File: config.mk
export PLATFORM = asap7
export DESIGN_NAME = mem_port_arbiter
export DESIGN_NICKNAME = d
export VERILOG_FILES = /design/src/rtl/mem_port_arbiter.sv
export SDC_FILE = /design/constraint.sdc
export NUM_CORES = 1
export LEC_CHECK = 0
export BUFFER_PORTS_ARGS = -buffer_cell BUFx2_ASAP7_75t_R
export CORE_AREA = 1 1 46.6 46.8
export CORNER = TC
export DETAILED_ROUTE_END_ITERATION = 8
export DIE_AREA = 0 0 47.6 47.8
export GPL_ROUTABILITY_DRIVEN = 0
export MAX_ROUTING_LAYER = M5
export SYNTH_ARGS = -nofsm -noshare
export SYNTH_HDL_FRONTEND = slang
export SYNTH_SLANG_ARGS = --single-unit
export TNS_END_PERCENT = 10
File: constraint.sdc
# times in ps, capacitances in fF
create_clock -name clk_i -period 7160 [get_ports clk_i]
set_input_delay 2148 -clock clk_i [delete_from_list [all_inputs] [get_ports clk_i]]
set_output_delay 2148 -clock clk_i [all_outputs]
set_load 3 [all_outputs]
File: src/rtl/mem_port_arbiter.sv
// mem_port_arbiter: one shared DRAM line port for the core's instruction-read
// and data-read/write line requests. One request is in flight at a time. The
// requester gets a single-cycle valid pulse when its line is done. If the DRAM
// never answers, a timeout ends the transaction and raises a sticky error flag.

module mem_port_arbiter #(
    parameter  int BYTE_OFF_BITS  = 5,
    parameter  int TIMEOUT_CYCLES = 64,
    localparam int LINE_SIZE      = 8 * (2 ** BYTE_OFF_BITS)
) (
    input  logic                 clk_i,
    input  logic                 rst_i,

    input  logic                 instr_read_enable_i,
    input  logic [31:0]          instr_addr_i,
    output logic                 instr_read_valid_o,
    output logic [LINE_SIZE-1:0] instr_read_data_o,

    input  logic                 data_read_enable_i,
    input  logic                 data_write_enable_i,
    input  logic [31:0]          data_addr_i,
    input  logic [LINE_SIZE-1:0] data_write_data_i,
    output logic                 data_read_valid_o,
    output logic                 data_write_valid_o,
    output logic [LINE_SIZE-1:0] data_read_data_o,

    output logic [31:0]          dram_addr_o,
    output logic                 dram_read_enable_o,
    output logic                 dram_write_enable_o,
    output logic [LINE_SIZE-1:0] dram_data_o,
    input  logic                 dram_read_valid_i,
    input  logic                 dram_write_valid_i,
    input  logic [LINE_SIZE-1:0] dram_data_i,

    output logic                 error_o
);

    // The counter only has to reach TIMEOUT_CYCLES-1: the timeout fires on the
    // edge that would have taken it to TIMEOUT_CYCLES.
    localparam int             CNT_W    = $clog2(TIMEOUT_CYCLES);
    localparam logic [CNT_W-1:0] CNT_LAST = CNT_W'(TIMEOUT_CYCLES - 1);

    typedef enum logic [2:0] {
        ST_IDLE,
        ST_INSTR_RD,
        ST_DATA_RD,
        ST_DATA_WR,
        ST_RESP
    } state_e;

    typedef enum logic {
        PORT_INSTR,
        PORT_DATA
    } port_e;

    // Control state
    state_e           state_q, state_d;
    port_e            last_grant_q, last_grant_d;
    logic [CNT_W-1:0] timeout_cnt_q, timeout_cnt_d;
    logic             error_q, error_d;

    // Registered outputs
    logic [31:0]          dram_addr_q, dram_addr_d;
    logic                 dram_read_en_q, dram_read_en_d;
    logic                 dram_write_en_q, dram_write_en_d;
    logic [LINE_SIZE-1:0] dram_data_q, dram_data_d;
    logic                 instr_valid_q, instr_valid_d;
    logic [LINE_SIZE-1:0] instr_data_q, instr_data_d;
    logic                 data_rd_valid_q, data_rd_valid_d;
    logic                 data_wr_valid_q, data_wr_valid_d;
    logic [LINE_SIZE-1:0] data_rd_data_q, data_rd_data_d;

    // Arbitration and completion decode
    logic data_pending;
    logic contested;
    logic grant_instr;
    logic grant_data;
    logic busy;
    logic dram_done;
    logic timed_out;
    logic finish;

    // Pick a winner for IDLE. A contested grant goes to the port that did not
    // win the last contested grant. An uncontested grant leaves that history
    // alone, so back-to-back ties alternate cleanly.
    always_comb begin
        data_pending = data_read_enable_i | data_write_enable_i;
        contested    = instr_read_enable_i & data_pending;
        grant_instr  = 1'b0;
        grant_data   = 1'b0;
        if (contested) begin
            if (last_grant_q == PORT_DATA) begin
                grant_instr = 1'b1;
            end else begin
                grant_data = 1'b1;
            end
        end else begin
            grant_instr = instr_read_enable_i;
            grant_data  = data_pending;
        end
    end

    // Decide whether the transaction in flight ends this cycle. A DRAM answer
    // takes priority over a timeout that lands on the same edge. A valid of
    // the wrong kind does not count.
    always_comb begin
        busy      = 1'b0;
        dram_done = 1'b0;
        case (state_q)
            ST_INSTR_RD, ST_DATA_RD: begin
                busy      = 1'b1;
                dram_done = dram_read_valid_i;
            end
            ST_DATA_WR: begin
                busy      = 1'b1;
                dram_done = dram_write_valid_i;
            end
            default: begin
                busy      = 1'b0;
                dram_done = 1'b0;
            end
        endcase
        timed_out = busy & ~dram_done & (timeout_cnt_q == CNT_LAST);
        finish    = dram_done | timed_out;
    end

    // State register: control flops, cleared asynchronously.
    always_ff @(posedge clk_i or posedge rst_i) begin
        if (rst_i) begin
            state_q       <= ST_IDLE;
            last_grant_q  <= PORT_DATA;
            timeout_cnt_q <= '0;
            error_q       <= 1'b0;
        end else begin
            state_q       <= state_d;
            last_grant_q  <= last_grant_d;
            timeout_cnt_q <= timeout_cnt_d;
            error_q       <= error_d;
        end
    end

    // Next-state logic: grant from IDLE, wait in a busy state, then one RESP
    // cycle so the requester can drop its enable before requests are sampled.
    always_comb begin
        state_d       = state_q;
        last_grant_d  = last_grant_q;
        timeout_cnt_d = timeout_cnt_q;
        error_d       = error_q;
        case (state_q)
            ST_IDLE: begin
                if (grant_instr) begin
                    state_d       = ST_INSTR_RD;
                    timeout_cnt_d = '0;
                    if (contested) begin
                        last_grant_d = PORT_INSTR;
                    end
                end else if (grant_data) begin
                    state_d       = data_write_enable_i ? ST_DATA_WR : ST_DATA_RD;
                    timeout_cnt_d = '0;
                    if (contested) begin
                        last_grant_d = PORT_DATA;
                    end
                end
            end
            ST_INSTR_RD, ST_DATA_RD, ST_DATA_WR: begin
                if (finish) begin
                    state_d = ST_RESP;
                    error_d = error_q | timed_out;
                end else begin
                    timeout_cnt_d = timeout_cnt_q + CNT_W'(1);
                end
            end
            ST_RESP: begin
                state_d = ST_IDLE;
            end
            default: begin
                state_d = ST_IDLE;
            end
        endcase
    end

    // Output logic: drive the DRAM on grant and hold it while busy. On
    // completion, drop the DRAM and pulse the owner's valid. Only a real DRAM
    // read answer updates the owner's line register; a timeout or a write
    // leaves it alone.
    always_comb begin
        dram_addr_d     = dram_addr_q;
        dram_read_en_d  = dram_read_en_q;
        dram_write_en_d = dram_write_en_q;
        dram_data_d     = dram_data_q;
        instr_valid_d   = 1'b0;
        instr_data_d    = instr_data_q;
        data_rd_valid_d = 1'b0;
        data_wr_valid_d = 1'b0;
        data_rd_data_d  = data_rd_data_q;
        case (state_q)
            ST_IDLE: begin
                if (grant_instr) begin
                    dram_addr_d    = instr_addr_i;
                    dram_read_en_d = 1'b1;
                end else if (grant_data) begin
                    dram_addr_d = data_addr_i;
                    if (data_write_enable_i) begin
                        dram_write_en_d = 1'b1;
                        dram_data_d     = data_write_data_i;
                    end else begin
                        dram_read_en_d = 1'b1;
                    end
                end
            end
            ST_INSTR_RD: begin
                if (finish) begin
                    dram_read_en_d = 1'b0;
                    instr_valid_d  = 1'b1;
                    if (dram_done) begin
                        instr_data_d = dram_data_i;
                    end
                end
            end
            ST_DATA_RD: begin
                if (finish) begin
                    dram_read_en_d  = 1'b0;
                    data_rd_valid_d = 1'b1;
                    if (dram_done) begin
                        data_rd_data_d = dram_data_i;
                    end
                end
            end
            ST_DATA_WR: begin
                if (finish) begin
                    dram_write_en_d = 1'b0;
                    data_wr_valid_d = 1'b1;
                end
            end
            default: begin
                dram_read_en_d  = dram_read_en_q;
                dram_write_en_d = dram_write_en_q;
            end
        endcase
    end

    // Output registers: cleared asynchronously so the DRAM enables drop the
    // moment reset is asserted and no stale valid can escape.
    always_ff @(posedge clk_i or posedge rst_i) begin
        if (rst_i) begin
            dram_addr_q     <= '0;
            dram_read_en_q  <= 1'b0;
            dram_write_en_q <= 1'b0;
            dram_data_q     <= '0;
            instr_valid_q   <= 1'b0;
            instr_data_q    <= '0;
            data_rd_valid_q <= 1'b0;
            data_wr_valid_q <= 1'b0;
            data_rd_data_q  <= '0;
        end else begin
            dram_addr_q     <= dram_addr_d;
            dram_read_en_q  <= dram_read_en_d;
            dram_write_en_q <= dram_write_en_d;
            dram_data_q     <= dram_data_d;
            instr_valid_q   <= instr_valid_d;
            instr_data_q    <= instr_data_d;
            data_rd_valid_q <= data_rd_valid_d;
            data_wr_valid_q <= data_wr_valid_d;
            data_rd_data_q  <= data_rd_data_d;
        end
    end

    assign instr_read_valid_o  = instr_valid_q;
    assign instr_read_data_o   = instr_data_q;
    assign data_read_valid_o   = data_rd_valid_q;
    assign data_write_valid_o  = data_wr_valid_q;
    assign data_read_data_o    = data_rd_data_q;
    assign dram_addr_o         = dram_addr_q;
    assign dram_read_enable_o  = dram_read_en_q;
    assign dram_write_enable_o = dram_write_en_q;
    assign dram_data_o         = dram_data_q;
    assign error_o             = error_q;

endmodule
==> flow_summary.json, run 1 <==
{
  "yosysWarnings": 1,
  "dieArea_um2": 2280,
  "r2r-start": "state_q[2]$_DFFE_PP0P_",
  "finalHoldViolations": 0,
  "grt_overflow_total": 0,
  "min_from": "timeout_cnt_q[5]$_DFFE_PP0P_",
  "grt_pass1_wl_um": 26700,
  "syn_to_final_growth_pct": 30.2,
  "grt_pass1_vias": 36574,
  "dpl.hpwl_um": 15600,
  "finalCritPeriodShare_pct": 38.1,
  "routed_wl_um": 19800,
  "cpLargestDelayFamily": "buffers and inverters",
  "maxCapViolations": 0,
  "maxSlewHeadroom_pct": -3.15,
  "end_kind": "flop",
  "htree_levels": 2,
  "core_area_um2": 2080,
  "cts_tree": "done",
  "finalSetupViolCount": 0,
  "pin_count": 1389,
  "cts_made_buffers": 47,
  "finalInstanceArea_um2": 688,
  "fin_nets": 6231,
  "worstSetupStartpointType": "primary input",
  "cts_resized": 0,
  "vdd_drop_max_mv": 0.291,
  "synth_area_leader_cell": "DFFASRHQNx1",
  "root_buffer": "BUFx16f",
  "synth_area_um2": 529,
  "fmax_mhz": 366,
  "startpoint": "data_write_enable_i",
  "fp.dieW_um": 47.6,
  "routed-via-count": 41918,
  "synth_cell_types": 32,
  "port_buffers": 1388,
  "routedWlPerCell_um": 3.24,
  "grt_max_degree": 117,
  "postPlaceCellArea_um2": 663,
  "worst_pin_slew_ps": 330,
  "seq_area_frac_synth_pct": 58.5,
  "yosys.area.top_type_share_pct": 58.5,
  "grt.total_usage_pct": 12.9,
  "synth.area.top_cells": "DFFASRHQNx1 58%, OA21x2 15%, INVx1 7.0%",
  "crit_type": "primary input to flop",
  "setup_ws_ps": 4431,
  "power_density_nw_per_um2": 1120,
  "finalWorstPathRequiredPeriod_ps": 2729,
  "slew_viol_final": 43,
  "crit_fanout": 90,
  "cts_buffer_depth": 3,
  "cts_setup_buffers": 0,
  "rsz0062_at_grt": "no",
  "syn_inst": 3572,
  "required_ps": 7229,
  "synth_seq_cells": 816,
  "drtAntennaViolNets": 0,
  "totalPowerFinal_mw": 0.769,
  "status": "finished with violations",
  "violations": "max-slew violations",
  "clk_transition_reported_paths_ps": 17,
  "cp_slowest_stage_delay_ps": 101,
  "cp.arrival_ps": 2798,
  "antenna_cells": 0,
  "crit_chain": "BUFx2 -> OR2x2 -> AO21x2 -> BUFx3 -> NAND3x2 -> BUFx3 -> BUFx3 -> OR2x2 -> OA21x2",
  "drt_iter0_drc": 1087,
  "final_common_cell": "BUFx2",
  "rows": 169,
  "timing.hold.ws_ps": 57.6,
  "synth_area_per_cell_um2": 0.148,
  "preCtsSetupSlack_ps": 4385,
  "initial_utilization_pct": 25.5,
  "viasPerCell": 6.87,
  "cpMostUsedCell": "BUFx3",
  "drive_gt1_share_pct": 45.5,
  "p_leak_nw": 482,
  "crit_slowest_cell": "NAND3x2",
  "finClkSkew_ps": 12.1,
  "clock_sinks": 816,
  "dr.pass1.iters": 4,
  "die-height_um": 47.8,
  "clk_latency_ps": 95,
  "postCtsHoldBufs": 0,
  "most-common-layout-cells": "1394 x BUFx2, 846 x INVx1, 816 x DFFASRHQNx1, 816 x TIEHIx1, 770 x OA21x2",
  "drc_errors": 0,
  "crit_buf_inv": 4,
  "hold_path.class": "flop to flop",
  "fin_tns_setup_ps": 0
}
## Yosys cell counts
library cell / count
AND4x1: 2
AO21x2: 1
AND3x1: 4
NAND3x2: 1
OR3x1: 5
AOI211x1: 4
AO211x2: 1
OR4x1: 6
AO21x1: 260
XOR2x2: 1
BUFx12f: 3
NOR2x1: 3
BUFx4f: 24
AO32x1: 2
NAND2x1: 291
AOI21x1: 35
BUFx6f: 30
XNOR2x2: 1
BUFx3: 26
BUFx2: 133
INVx1: 847
INVx3: 1
AO22x1: 1
INVx2: 1
TIEHIx1: 1
DFFASRHQNx1: 816
OR2x2: 259
AND2x2: 4
OA211x2: 33
AND3x4: 1
OAI21x1: 5
OA21x2: 770
## registers in the layout, summed over array words and instances (netlist names), 3 cells and up
register / flops
data_read_data_o: 256
dram_addr_o: 32
dram_data_o: 256
instr_read_data_o: 256
state_q: 3
timeout_cnt_q: 6
## through the flow
| step | util, % | std cells |
|---|---|---|
| 6_report | 33.1 | 6106 |
| 5_1_grt | 33.1 | 6106 |
| 4_1_cts | 33.1 | 6104 |
| 3_5_place_dp | 31.9 | 6020 |
| 3_3_place_gp | 31.9 | 6020 |
| 2_1_floorplan | - | 4387 |
## worst reg2reg max path, delay by kind of cell, from the launching register on
family / cells / stage delay (ps)
AOI/OAI and AO/OA: 1 / 26
buffers and inverters: 5 / 476
DFF: 1 / 93
and+or+nand+nor: 2 / 99
## power by group
group	switching (mW)	internal, mW
Combinational	0.208	0.170
Sequential	0.0299	0.237
Clock	0.0510	0.0724
## path summary, 6_finish.rpt
| kind | slack [ps] | depth (start not counted) | to |
|---|---|---|---|
| worst max-delay path | 4431 | 9 | dram_data_o[84]$_DFFE_PP0P_ |
| worst min-delay path | 58 | 1 | timeout_cnt_q[5]$_DFFE_PP0P_ |
| worst max register to register | 6444 | 8 | data_read_data_o[37]$_DFFE_PP0P_ |
| worst min register to register | 58 | 1 | timeout_cnt_q[5]$_DFFE_PP0P_ |
| max in group asynchronous | 4706 | 6 | instr_read_data_o[191]$_DFFE_PP0P_ |
| min in group asynchronous | 2067 | 2 | dram_data_o[9]$_DFFE_PP0P_ |
## logic make-up (layout without fill, tap and decap cells)
kind of cell / Yosys count / in the layout / share of synthesized area [%]
AOI/OAI and AO/OA: 1112 / 1112 / 21.0
xor gates and xnor gates: 2 / 2 / 0.0606
buffers and inverters: 1065 / 2361 / 10.8
DFF: 816 / 816 / 58.5
other: 1 / 816 / 0.00827
and+or+nand+nor: 576 / 576 / 9.61
## cell type report
class / count / area, µm²
Fill cell: 9710 / 1390
Tap cell: 423 / 12.3
Clock buffer: 67 / 22.9
Multi-Input combinational cell: 1690 / 162
Clock inverter: 17 / 2.06
Sequential cell: 816 / 309
Timing Repair Buffer: 1428 / 106
Inverter: 849 / 37.2
Tie cell: 816 / 35.7
## layer usage
metal  vias to the layer above  track usage, %  routed length, µm
M2                       23227            21.9               6770
M6                           0               -                  0
M7                           -               -                  0
M3                        3600            17.3               8150
M4                         891            6.00               3210
M5                           0            4.50               1630
M1                       14200               -                  -
Power figures use the tool's default switching activity.
==> run 2, diff against run 1 <==
--- a/config.mk
+++ b/config.mk
@@ -5,11 +5,12 @@
 export SDC_FILE = /design/constraint.sdc
 export NUM_CORES = 1
 export LEC_CHECK = 0
+export ABC_AREA = 1
 export BUFFER_PORTS_ARGS = -buffer_cell BUFx2_ASAP7_75t_R
-export CORE_AREA = 1 1 46.6 46.8
+export CORE_AREA = 1 1 46 46.2
 export CORNER = TC
 export DETAILED_ROUTE_END_ITERATION = 8
-export DIE_AREA = 0 0 47.6 47.8
+export DIE_AREA = 0 0 47 47.2
 export GPL_ROUTABILITY_DRIVEN = 0
 export MAX_ROUTING_LAYER = M5
 export SYNTH_ARGS = -nofsm -noshare
==> constraint.sdc (replaced) <==
# times in ps, capacitances in fF
create_clock -name clk_i -period 2600 [get_ports clk_i]
set_input_delay 780 -clock clk_i [delete_from_list [all_inputs] [get_ports clk_i]]
set_output_delay 780 -clock clk_i [all_outputs]
set_load 3 [all_outputs]
==> run 2 against run 1 <==
  * The flow now finishes without violations
  * Critical path depth did not move
  * Area after synthesis down 2.6%
  * Combinational power rose to 2.7 times the previous value
  * Critical path type unchanged
  * Critical endpoint is now dram_data_o[43]$_DFFE_PP0P_
==> flow_summary.json, run 2 <==
{
  "syn_to_final_growth_pct": 31.5,
  "synth_cell_types": 29,
  "htree_levels": 2,
  "drive_gt1_share_pct": 27.5,
  "clk_latency_ps": 93,
  "wl_m2_um": 6440,
  "drtAntennaViolNets": 0,
  "swShare_pct": 40.3,
  "cp.arrival_ps": 1541,
  "worst_pin_slew_ps": 311,
  "routedWlPerCell_um": 3.18,
  "yosysMostFrequentCell": "INVx1",
  "clk_transition_reported_paths_ps": 16,
  "dr_wl_m3_um": 7150,
  "synth_comb_area_leader": "compound AO/OA/AOI/OAI gates",
  "power.internal_mw": 1.28,
  "min_path_cells": 1,
  "required_ps": 2669,
  "synth_area_leader_cell": "DFFASRHQNx1",
  "fp.dieW_um": 47,
  "p_seq_share_pct": 36.6,
  "synth_xor_area_share_pct": 0.0934,
  "finalCritPeriodShare_pct": 56.6,
  "grt.total_usage_pct": 13.1,
  "routed_wl_um": 19400,
  "viasPerCell": 6.59,
  "synth-adder-area-share_pct": 0,
  "rows": 167,
  "p_leak_nw": 413,
  "port_buffers": 1388,
  "vdd_drop_max_mv": 0.855,
  "syn_inst": 3545,
  "final_common_cell": "BUFx2",
  "synth_common_cells": "821 x INVx1, 816 x DFFASRHQNx1, 804 x AO21x1",
  "totalPowerFinal_mw": 2.15,
  "end_kind": "flop",
  "power_density_nw_per_um2": 3170,
  "grt_max_degree": 137,
  "clock_sinks": 816,
  "p_clk_share_pct": 15.7,
  "most-common-layout-cells": "1392 x BUFx2, 820 x INVx1, 816 x DFFASRHQNx1, 816 x TIEHIx1, 804 x AO21x1",
  "routed-via-count": 40188,
  "grt_overflow_total": 0,
  "synth_seq_cells": 816,
  "finalWorstPathRequiredPeriod_ps": 1472,
  "maxSlewHeadroom_pct": 2.72,
  "dieArea_um2": 2220,
  "hold_path.class": "flop to flop",
  "seq_area_frac_synth_pct": 60.1,
  "drt_iter0_drc": 1126,
  "reg2regPathDepth": 8,
  "crit_type": "primary input to flop",
  "rsz0062_at_grt": "no",
  "synth_area_per_cell_um2": 0.145,
  "pin_count": 1389,
  "worstSetupStartpointType": "primary input",
  "slew_viol_final": 0,
  "root_buffer": "BUFx16f",
  "antenna_cells": 0,
  "fin_tns_setup_ps": 0,
  "finalHoldViolations": 0,
  "cts_buffer_depth": 3,
  "dpl.hpwl_um": 15800,
  "synth_simple_gate_area_share_pct": 14.8,
  "timing.hold.ws_ps": 63.3,
  "switching_power_mw": 0.865,
  "core_area_um2": 2030,
  "synth_area_um2": 515,
  "fmax_mhz": 679,
  "finalSetupViolCount": 0,
  "fin_nets": 6229,
  "wl_m4_um": 3950,
  "regToRegSetupSlack_ps": 1786,
  "finClkSkew_ps": 10.9,
  "grt_pass1_wl_um": 26100,
  "cts_tree": "done",
  "yosysWarnings": 1,
  "grt_pass1_vias": 35788,
  "status": "complete, no violations",
  "yosys.area.top_type_share_pct": 60.1,
  "synthArstFlopShare_pct": 100,
  "postCtsHoldBufs": 0,
  "drc_errors": 0,
  "cts_resized": 0,
  "maxCapViolations": 0,
  "initial_utilization_pct": 25.4,
  "synth_ff_type": "DFFASRHQNx1",
  "dr.pass1.iters": 4,
  "cts_made_buffers": 47,
  "cts_setup_buffers": 0,
  "comb_power_share_pct": 47.7,
  "crit_fanout": 99,
  "die-height_um": 47.2,
  "synth_compound_area_share_pct": 15.0,
  "synth.area.top_cells": "DFFASRHQNx1 60%, AO21x1 14%, NOR2x1 13%"
}
## run 2: layout make-up
class                      count  area, µm²
timing repair buffer        1425        105
clock inverter                17       2.07
sequential                   816        309
clock buffer                  63       22.5
fill                        9712       1350
inverter                     824       36.2
multi-input combinational   1716        154
tap                          418       12.2
tie                          816       35.7
## run 2: stage by stage
stage / instances / area (µm²) / util, % / worst slack [ps]
after floorplan: 4360 / 551 / - / 270
final: 6095 / 677 / 33.4 / 1128
after detailed placement: 6014 / 652 / 32.2 / 1090
after global routing: 6095 / 677 / 33.4 / 1129
after global placement: 6014 / 652 / 32.2 / 1088
after CTS: 6094 / 677 / 33.4 / 1200
## run 2: logic make-up (layout without fill, tap and decap cells)
group / count (synthesis) / after routing
xor gates and xnor gates: 3 / 3
buffers and inverters: 1012 / 2329
and+or+nand+nor: 859 / 859
other: 1 / 816
DFF: 816 / 816
AOI/OAI and AO/OA: 854 / 854
## run 2: routing by layer
| metal | share of wire, % | vias to the layer above | GRT usage [%] |
|---|---|---|---|
| M7 | 0 | - | - |
| M6 | 0 | 0 | - |
| M5 | 9.6 | 0 | 5.31 |
| M4 | 20 | 948 | 9.04 |
| M1 | - | 13973 | - |
| M3 | 37 | 3406 | 15.5 |
| M2 | 33 | 21861 | 20.8 |
## run 2: final timing paths
kind | startpoint | end
min in group asynchronous | rst_i | dram_addr_o[20]$_DFFE_PP0P_
max reg2reg | last_grant_q$_DFFE_PP1P_ | dram_data_o[43]$_DFFE_PP0P_
max | data_write_enable_i | dram_data_o[43]$_DFFE_PP0P_
min reg2reg | timeout_cnt_q[1]$_DFFE_PP0P_ | timeout_cnt_q[1]$_DFFE_PP0P_
max in group asynchronous | rst_i | instr_read_data_o[167]$_DFFE_PP0P_
min | timeout_cnt_q[1]$_DFFE_PP0P_ | timeout_cnt_q[1]$_DFFE_PP0P_
## run 2: critical path, stage by stage
cell	delay, ps
BUFx2	21
INVx1	18
AO21x1	119
AOI211x1	164
BUFx6f	75
BUFx3	105
BUFx3	76
NOR2x1	23
AO21x1	22
## run 2: power by group through the flow
| stage | Combinational [mW] | Sequential [mW] | Clock, mW |
|---|---|---|---|
| after floorplan | 0.702 | 0.777 | 0 |
| after global placement | 1.03 | 0.791 | 0 |
| after detailed placement | 1.03 | 0.790 | 0 |
| after CTS | 1.03 | 0.785 | 0.340 |
| after global routing | 1.08 | 0.796 | 0.350 |
| final | 1.02 | 0.785 | 0.337 |
==> run 3, diff against run 2 <==
--- a/config.mk
+++ b/config.mk
@@ -5,12 +5,12 @@
 export SDC_FILE = /design/constraint.sdc
 export NUM_CORES = 1
 export LEC_CHECK = 0
-export ABC_AREA = 1
+export ABC_AREA = 0
 export BUFFER_PORTS_ARGS = -buffer_cell BUFx2_ASAP7_75t_R
-export CORE_AREA = 1 1 46 46.2
+export CORE_AREA = 1 1 46.6 46.8
 export CORNER = TC
 export DETAILED_ROUTE_END_ITERATION = 8
-export DIE_AREA = 0 0 47 47.2
+export DIE_AREA = 0 0 47.6 47.8
 export GPL_ROUTABILITY_DRIVEN = 0
 export MAX_ROUTING_LAYER = M5
 export SYNTH_ARGS = -nofsm -noshare
==> constraint.sdc (replaced) <==
# times in ps, capacitances in fF
create_clock -name clk_i -period 1420 [get_ports clk_i]
set_input_delay 426 -clock clk_i [delete_from_list [all_inputs] [get_ports clk_i]]
set_output_delay 426 -clock clk_i [all_outputs]
set_load 3 [all_outputs]
==> run 3 against run 2 <==
  * Sequential share of layout area decreased by 0.95 points
  * The run now ends with max-slew violations unresolved
  * Total power increased by 82%
  * Critical path type unchanged
  * Sequential power increased by 71%
  * Largest cell class unchanged
==> flow_summary.json, run 3 (same netlist as run 1, synthesis figures left out) <==
{
  "rows": 169,
  "finalHoldViolations": 0,
  "drive_gt1_share_pct": 45.6,
  "cpMostUsedCell": "BUFx6f",
  "m2_usage_pct": 21.9,
  "viasPerCell": 6.84,
  "cp.arrival_ps": 874,
  "p_seq_share_pct": 34.4,
  "crit_type": "primary input to flop",
  "finClkSkew_ps": 11.3,
  "min_to": "error_o$_DFFE_PP0P_",
  "finalWorstPathRequiredPeriod_ps": 804,
  "drc_errors": 0,
  "regArea_um2": 309,
  "min_from": "error_o$_DFFE_PP0P_",
  "grt.total_usage_pct": 13.0,
  "comb_power_share_pct": 48.8,
  "cts_resized": 0,
  "crit_fanout": 102,
  "final_common_cell": "BUFx2",
  "fin_nets": 6236,
  "top_usage_layer": "M2",
  "clk_latency_ps": 96,
  "power_density_nw_per_um2": 5660,
  "root_buffer": "BUFx16f",
  "slew_viol_final": 3,
  "routed-via-count": 41848,
  "worstSetupStartpointType": "primary input",
  "regToRegSetupSlack_ps": 837,
  "grtUsagem4_pct": 6.22,
  "p_leak_nw": 486,
  "initial_utilization_pct": 25.5,
  "grt_overflow_total": 0,
  "grt_pass1_wl_um": 26700,
  "required_ps": 1489,
  "rsz0062_at_grt": "no",
  "totalPowerFinal_mw": 3.91,
  "grt_pass1_vias": 36279,
  "drtAntennaViolNets": 0,
  "grt_use_m3_pct": 17.0,
  "dpl.hpwl_um": 15800,
  "crit_buf_inv": 4,
  "crit_chain": "BUFx6f -> INVx1 -> OR4x1 -> BUFx6f -> BUFx6f -> NAND2x1 -> OA21x2",
  "maxSlewHeadroom_pct": -0.101,
  "min_path_cells": 1,
  "drt_iter0_drc": 1000,
  "grt_max_degree": 125,
  "r2r-end": "instr_read_data_o[185]$_DFFE_PP0P_",
  "dieArea_um2": 2280,
  "core_area_um2": 2080,
  "port_buffers": 1388,
  "clk_transition_reported_paths_ps": 15,
  "timing.hold.ws_ps": 55.6,
  "maxCapViolations": 0,
  "pin_count": 1389,
  "fmax_mhz": 1240,
  "cp_slowest_stage_delay_ps": 93,
  "crit_slowest_cell": "OR4x1",
  "cts_made_buffers": 48,
  "end_kind": "flop",
  "r2r-start": "state_q[0]$_DFFE_PP0P_",
  "nFillCells": 9684,
  "status": "finished with violations",
  "power.internal_mw": 2.45,
  "syn_to_final_growth_pct": 30.7,
  "cts_setup_buffers": 0,
  "fin_util_pct": 33.3,
  "clock_sinks": 816,
  "violations": "max-slew violations",
  "fp.dieW_um": 47.6,
  "vdd_drop_max_mv": 1.71,
  "finalSetupViolCount": 0,
  "preCtsSetupSlack_ps": 565,
  "swShare_pct": 37.4,
  "cpLargestDelayFamily": "buffers and inverters",
  "cts_tree": "done",
  "cts_buffer_depth": 3,
  "routedWlPerCell_um": 3.25,
  "postCtsHoldBufs": 0,
  "setup_ws_ps": 616,
  "hold_path.class": "flop to flop",
  "routed_wl_um": 19900,
  "die-height_um": 47.8,
  "worst_pin_slew_ps": 320,
  "reg2regPathDepth": 7,
  "antenna_cells": 0,
  "switching_power_mw": 1.46,
  "multiInputGateArea_um2": 162,
  "htree_levels": 2,
  "dr.pass1.iters": 8,
  "most-common-layout-cells": "1392 x BUFx2, 846 x INVx1, 816 x DFFASRHQNx1, 816 x TIEHIx1, 770 x OA21x2",
  "fin_tns_setup_ps": 0,
  "finalCritPeriodShare_pct": 56.6,
  "p_clk_share_pct": 16.8
}
-- run 3: changes by cell type in the layout (fill, tap and decap cells not counted), sizes merged, moves of 258 or more --
| cell | before | now |
|---|---|---|
| AO21 | 805 | 261 |
| NOR2 | 786 | 3 |
| NAND2 | 17 | 291 |
| OR2 | 1 | 259 |
| OA21 | 3 | 770 |
-- run 3: power groups by stage --
stage                     clock, mW  combinational [mW]  sequential, mW
after global placement            0                1.91            1.36
after global routing          0.683                1.99            1.36
after floorplan                   0                1.34            1.35
after CTS                     0.663                1.92            1.34
final                         0.657                1.91            1.34
after detailed placement          0                1.92            1.36
-- run 3: worst max-delay path by stage --
stage	startpoint	endpoint	depth (start not counted)
finish	dram_read_valid_i	data_read_data_o[54]$_DFFE_PP0P_	7
global placement	dram_read_valid_i	data_read_data_o[76]$_DFFE_PP0P_	7
floorplan	rst_i	last_grant_q$_DFFE_PP1P_	1
detailed placement	dram_read_valid_i	data_read_data_o[73]$_DFFE_PP0P_	7
global route	dram_read_valid_i	data_read_data_o[50]$_DFFE_PP0P_	7
CTS	dram_read_valid_i	data_read_data_o[50]$_DFFE_PP0P_	7
-- run 3: final cells by class --
| type | count | share of cell area, % |
|---|---|---|
| sequential | 816 | 44.7 |
| multi-input combinational | 1690 | 23.5 |
| timing repair buffer | 1432 | 15.4 |
| inverter | 849 | 5.40 |
| tie | 816 | 5.16 |
| clock buffer | 71 | 3.57 |
| tap | 423 | 1.78 |
| clock inverter | 18 | 0.428 |
-- run 3: worst reg2reg max path: cells and delay by family, from the launching register on --
kind | cells | stage delay (ps)
buffers and inverters | 4 | 155
flip-flops | 1 | 88
AO/OA/AOI/OAI | 1 | 147
AND/OR/NAND/NOR | 2 | 168
-- run 3: routing by layer --
layer,wire (µm),up-vias,part of all wire [%]
M1,-,14214,-
M2,6850,23011,34
M3,8020,3678,40
M4,3250,945,16
M5,1750,0,8.8
M6,0,0,0
M7,0,-,0
-- run 3: stage by stage --
stage | area, µm² | instances
floorplan | 565 | 4387
global placement | 663 | 6025
detailed placement | 663 | 6025
CTS | 691 | 6114
global route | 691 | 6115
finish | 691 | 6115
